===== config.mk =====
export PLATFORM = asap7
export DESIGN_NAME = mod_product
export DESIGN_NICKNAME = d
export VERILOG_FILES = /design/src/rtl/rsa_pkg.sv /design/src/rtl/mod_product.sv
export SDC_FILE = /design/constraint.sdc
export NUM_CORES = 2
export LEC_CHECK = 0
export ABC_CLOCK_PERIOD_IN_PS = 7310
export BUFFER_PORTS_ARGS = -buffer_cell BUFx2_ASAP7_75t_R
export CAP_MARGIN = 20
export CORE_MARGIN = 2
export CORE_UTILIZATION = 66
export CORNER = TC
export CTS_BUF_LIST = BUFx4_ASAP7_75t_R BUFx8_ASAP7_75t_R
export DETAILED_ROUTE_END_ITERATION = 8
export PLACE_DENSITY = 0.95
export SYNTH_ARGS = -nofsm -noshare
export SYNTH_HDL_FRONTEND = slang
export SYNTH_SLANG_ARGS = --single-unit

===== constraint.sdc =====
# times in ps, capacitances in fF
create_clock -name i_clk -period 7310 [get_ports i_clk]
set_input_delay 1096.5 -clock i_clk [delete_from_list [all_inputs] [get_ports i_clk]]
set_output_delay 1096.5 -clock i_clk [all_outputs]
set_load 10 [all_outputs]

===== src/rtl/rsa_pkg.sv =====
// rsa_pkg: key width, counter width and FSM state shared by the RSA datapath stages.
package rsa_pkg;
    localparam int KEY_W = 256;
    localparam int CNT_W = 8;
    typedef enum logic [1:0] {S_IDLE, S_CALC, S_DONE} state_t;
endpackage


===== src/rtl/mod_product.sv =====
// mod_product: computes a * 2^KEY_W mod N by KEY_W iterated double-and-conditional-subtract steps.
module mod_product #(
    parameter int KEY_W = rsa_pkg::KEY_W
) (
    input  logic             i_clk,
    input  logic             i_rst,
    input  logic             i_start,
    input  logic [KEY_W-1:0] i_n,
    input  logic [KEY_W-1:0] i_a,
    output logic [KEY_W-1:0] o_result,
    output logic             o_finished
);
    import rsa_pkg::*;

    state_t             r_state, w_state_nx;
    logic [KEY_W:0]     r_t, w_t_nx, w_d, w_n_ext;
    logic [KEY_W-1:0]   r_n, w_n_nx, w_res_nx;
    logic [CNT_W-1:0]   r_cnt, w_cnt_nx;
    logic               w_start, w_calc, w_done, w_last;

    assign w_start = (r_state == S_IDLE) && i_start;
    assign w_calc  = (r_state == S_CALC);
    assign w_done  = (r_state == S_DONE);
    assign w_last  = r_cnt == CNT_W'(KEY_W - 1);
    // t is kept one bit wider so 2*t cannot overflow even when N = 2^KEY_W-1
    assign w_d     = {r_t[KEY_W-1:0], 1'b0};
    assign w_n_ext = {1'b0, r_n};

    always_comb begin
        w_state_nx = r_state;
        case (r_state)
            S_IDLE:  w_state_nx = i_start ? S_CALC : S_IDLE;
            S_CALC:  w_state_nx = w_last ? S_DONE : S_CALC;
            S_DONE:  w_state_nx = S_IDLE;
            default: w_state_nx = S_IDLE;
        endcase
    end

    always_comb begin
        w_n_nx   = w_start ? i_n : r_n;
        w_t_nx   = w_start ? {1'b0, i_a}
                 : w_calc  ? ((w_d >= w_n_ext) ? w_d - w_n_ext : w_d)
                 : r_t;
        w_cnt_nx = w_start ? '0 : w_calc ? r_cnt + 1'b1 : r_cnt;
        w_res_nx = w_done ? r_t[KEY_W-1:0] : o_result;
    end

    always_ff @(posedge i_clk or posedge i_rst) begin
        if (i_rst) begin
            r_state    <= S_IDLE;
            r_t        <= '0;
            r_n        <= '0;
            r_cnt      <= '0;
            o_result   <= '0;
            o_finished <= 1'b0;
        end else begin
            r_state    <= w_state_nx;
            r_t        <= w_t_nx;
            r_n        <= w_n_nx;
            r_cnt      <= w_cnt_nx;
            o_result   <= w_res_nx;
            o_finished <= w_done;
        end
    end
endmodule

==> impl_summary.md <==
STA
The worst path in the final design needs a cycle of between 1500 and 2000 ps, including I/O delays and setup. The count of pins over their slew limit is about 120. The highest achievable clock rate is 580.6 MHz. The post-route fraction of the period consumed by the critical path is approximately a quarter. The number of hold violations in the final report is 0. The post-route worst setup slack is about 5600 ps. Setup repair after global routing left no endpoint under its margin.

In this run the tightest slew margin relative to its limit is -27.09%. Setup violations remaining at the end of the flow were counted as 0. Across all hold checks on the routed design, the worst slack comes to 66.20 ps. The final setup TNS is 0 ps. The slew at the pin closest to its max-slew limit is ~410 ps. The setup skew after layout is roughly 11 ps.

Critical path
Data on the critical path arrives at its endpoint at between 1500 and 2000 ps. The worst register-to-register path has a depth of 18. The required time reported for the critical path endpoint is about 7400 ps.

The worst setup path is of the input port to register kind. Along the worst path, the maximum fanout reaches between 100 and 150. STA classifies the critical path endpoint as a register. The most critical setup path has its endpoint at r_t[144]. The worst register-to-register path ends at r_t[78].

In this run the worst setup path begins at i_start. The element type at the critical path start is an input port. The internal reg-to-reg setup slack is between 6000 and 7000 ps. The reg-to-reg critical path startpoint is r_n[132].

Yosys
The synthesized netlist devotes 29.88% of its cell area to compound gates. The synthesized netlist devotes between 20% and 30% of its cell area to simple gates. The share of the Yosys chip area taken by registers is a little over 30%. Ranked by instance count, the synthesized netlist is headed by AND2x2_ASAP7_75t_R, OA21x2_ASAP7_75t_R, AO21x1_ASAP7_75t_R. Of the total synthesized cell area, the portion taken by full adders, half adders and majority gates is around 1.3%. The area of the mapped netlist is about 960 sq um. The most frequent cell after synthesis is AND2x2_ASAP7_75t_R.

In the post-synthesis netlist, the biggest area contributors are DFFASRHQNx1_ASAP7_75t_R, OA21x2_ASAP7_75t_R, AND2x2_ASAP7_75t_R, XNOR2x2_ASAP7_75t_R, AO21x1_ASAP7_75t_R. The fraction of post-synthesis cell area in the top cell type by area is a little under a third. The number of different library cells used by synthesis comes to a little over 50.

The main combinational cell family by area after synthesis is compound AO/OA/AOI/OAI gates. After synthesis, the share of flip-flops with an asynchronous set or reset is 100.0%. The synthesized area divided by synthesized cell count is around 0.13 sq um.

The most instantiated flip-flop cell in the synthesis netlist is DFFASRHQNx1_ASAP7_75t_R. The synthesized design spends more area on one cell type than any other, namely DFFASRHQNx1_ASAP7_75t_R. Of the total synthesized cell area, the portion taken by XOR and XNOR cells is 10.18%. The cell count after synthesis is around 7600. The warning count from the yosys run is 1. The number of synthesized register bits is just under 800.

Clocking
The TritonCTS sink count is 779. Clock latency on the worst-skew pair, taken at its later pin, is around 110 ps. In this run the post-CTS setup repair buffer count came out at 0. The clock transition at the registers of the reported paths is between 15 and 20 ps.

TritonCTS built the clock tree. The count of instances resized after the clock tree is built is 0. Hold repair after CTS inserted 0 buffers. In this run the deepest clock path goes through 3 buffers. CTS placed an instance of BUFx8_ASAP7_75t_R at the clock tree root. The H-tree was split into 3 levels.

The number of CTS-inserted buffers is 94.

Power and ir drop
IR analysis of the VDD net gives a maximum drop of 0.5450 mV. Power spread over the standard cell area amounts to 889.0 nW/um^2. Summed over all cells, the static leakage comes to 0.8629 uW. The design draws ~950 uW.

Layout
The final design utilization is approximately 74%. Registers take 295.3 sq um. The share of post-route cells with drive strength above 1 is 45.41%. The net count of the finished layout is around 9500. The multi-input combinational cells in the finished layout cover a total of 614.3 sq um. 0 antenna diodes ended up in the layout. The signed area change from the synthesized netlist to the final layout is 11.03%. The number of fill cells in the layout is between 6000 and 7000.

Routing
The detail route stage leaves a number of antenna-violating nets equal to 0. The routed design has 31500 um of wire. The detailed-route via count is 84610. Before antenna repair, the detailed router went through 5 iterations. After detailed routing, the wire length on M2 is between 7000 and 8000 um. In this run, the number of DRC markers left after iteration 0 of detailed routing was approximately 3000. After detailed routing, the average wire length per cell comes to between 3 and 4 um. Wire segments on M4 add up to about 6400 um in the final route.

After detailed routing, the number of vias per cell comes to around 9.0. The M3 wire length is 14100 um. For this run, design rule violations remaining after detail routing come to 0.

Floorplanning
From bottom edge to top edge, the die measures around 42 um. The number of rows created at floorplan is 140. For this configuration, the core starts out at a cell density of between 60% and 70%. The area of the die is ~1800 sq um. The x dimension of the die is 42.22 um. The core region area is about 1400 sq um.

around 770 I/O pins were placed.

GRT
The total overflow left after global routing is 0. The via count of the first global-routing pass was around 73000. The first global-routing pass estimated ~45000 um of wire. The combined global-route utilization of all metal layers is between 10% and 20%. The largest net degree at the start of global routing is 150.

Job
The tool flagged a number of max-cap violations equal to 0.

Run status
The run finished, with violations left. The checks that failed: slew limit.

Place
The last weighted congestion value of the routability-driven placer is between 0.7 and 0.8. The quantity of I/O buffers inserted on ports is 771. The pre-CTS worst setup slack is ~5600 ps. Detailed placement finished with a half-perimeter wire length of roughly 25000 um.

Min path
The min-delay analysis places its worst path in the category register to register.
==> worst max-delay path, cell delays in order <==
cell                 delay (ps)
BUFx2_ASAP7_75t_R            27
NAND3x2_ASAP7_75t_R          98
BUFx10_ASAP7_75t_R           73
BUFx3_ASAP7_75t_R           111
BUFx6f_ASAP7_75t_R           83
OAI21x1_ASAP7_75t_R          31
AO21x1_ASAP7_75t_R           28
OA211x2_ASAP7_75t_R          35
AO21x1_ASAP7_75t_R           24
==> state kept, by name (all words and copies together), names as in the netlist <==
name and count:
r_n 256, o_finished 1, o_result 256, r_state 2, r_t 256, r_cnt 8
==> through the flow <==
| stage | instances | instance area, sq um |
|---|---|---|
| 2_1_floorplan | 8350 | 998.0 |
| 3_3_place_gp | 9191 | 1044 |
| 3_5_place_dp | 9191 | 1044 |
| 4_1_cts | 9349 | 1068 |
| 5_1_grt | 9354 | 1070 |
| 6_report | 9354 | 1070 |
==> cells by family (layout without fill, tap and decap cells) <==
family	after synthesis	count (layout)
AOI/OAI and AO/OA	2674	2674
xor gates and xnor gates	611	611
adders and majority gates	98	98
buffers and inverters	973	1626
DFF	779	779
other	1	779
and+or+nand+nor	2436	2436
==> placed cells by master, fill, tap and decap left out, drive strengths merged, types with 54 or more instances in the layout <==
master and count:
AND4 54, AO21 816, AND3 242, OAI21 154, AO22 110, OR2 200
OA21 920, AOI21 113, XNOR2 505, INV 667, TIEHI 779, OA211 227
MAJ 97, AO221 109, BUF 957, DFFASRHQN 779, XOR2 106, OR3 431
AO32 91, NAND2 437, AND2 1012
==> worst min path at each step <==
stage                     startpoint  endpoint  slack [ps]  cells past startpoint
after floorplan             r_t[113]  r_t[113]          61                      1
after global placement      r_t[113]  r_t[113]          64                      1
after detailed placement    r_t[113]  r_t[113]          65                      1
after CTS                   r_t[113]  r_t[113]          65                      1
after global routing        r_t[113]  r_t[113]          68                      1
final                       r_t[113]  r_t[113]          66                      1
==> layer usage <==
layer	global-route usage, %	up-vias	share of wire, %
M7	0.3140	-	0.20
M6	0.2024	28	0.41
M5	11.49	135	9.8
M4	10.14	1904	20
M3	37.87	10650	45
M2	39.58	43660	25
M1	-	28240	-
==> power breakdown <==
group          switching, uW  internal, uW
logic                    310           347
clock network           48.3          59.2
registers               39.2           147
total                    398           553
==> final cells by class <==
class                      count  area share, %
tap                          351         0.9564
multi-input combinational   5819          57.40
clock inverter                21         0.1989
timing repair buffer         820          5.925
clock buffer                 137          2.083
inverter                     648          2.661
tie                          779          3.184
sequential                   779          27.59
Power figures use the tool's default switching activity.
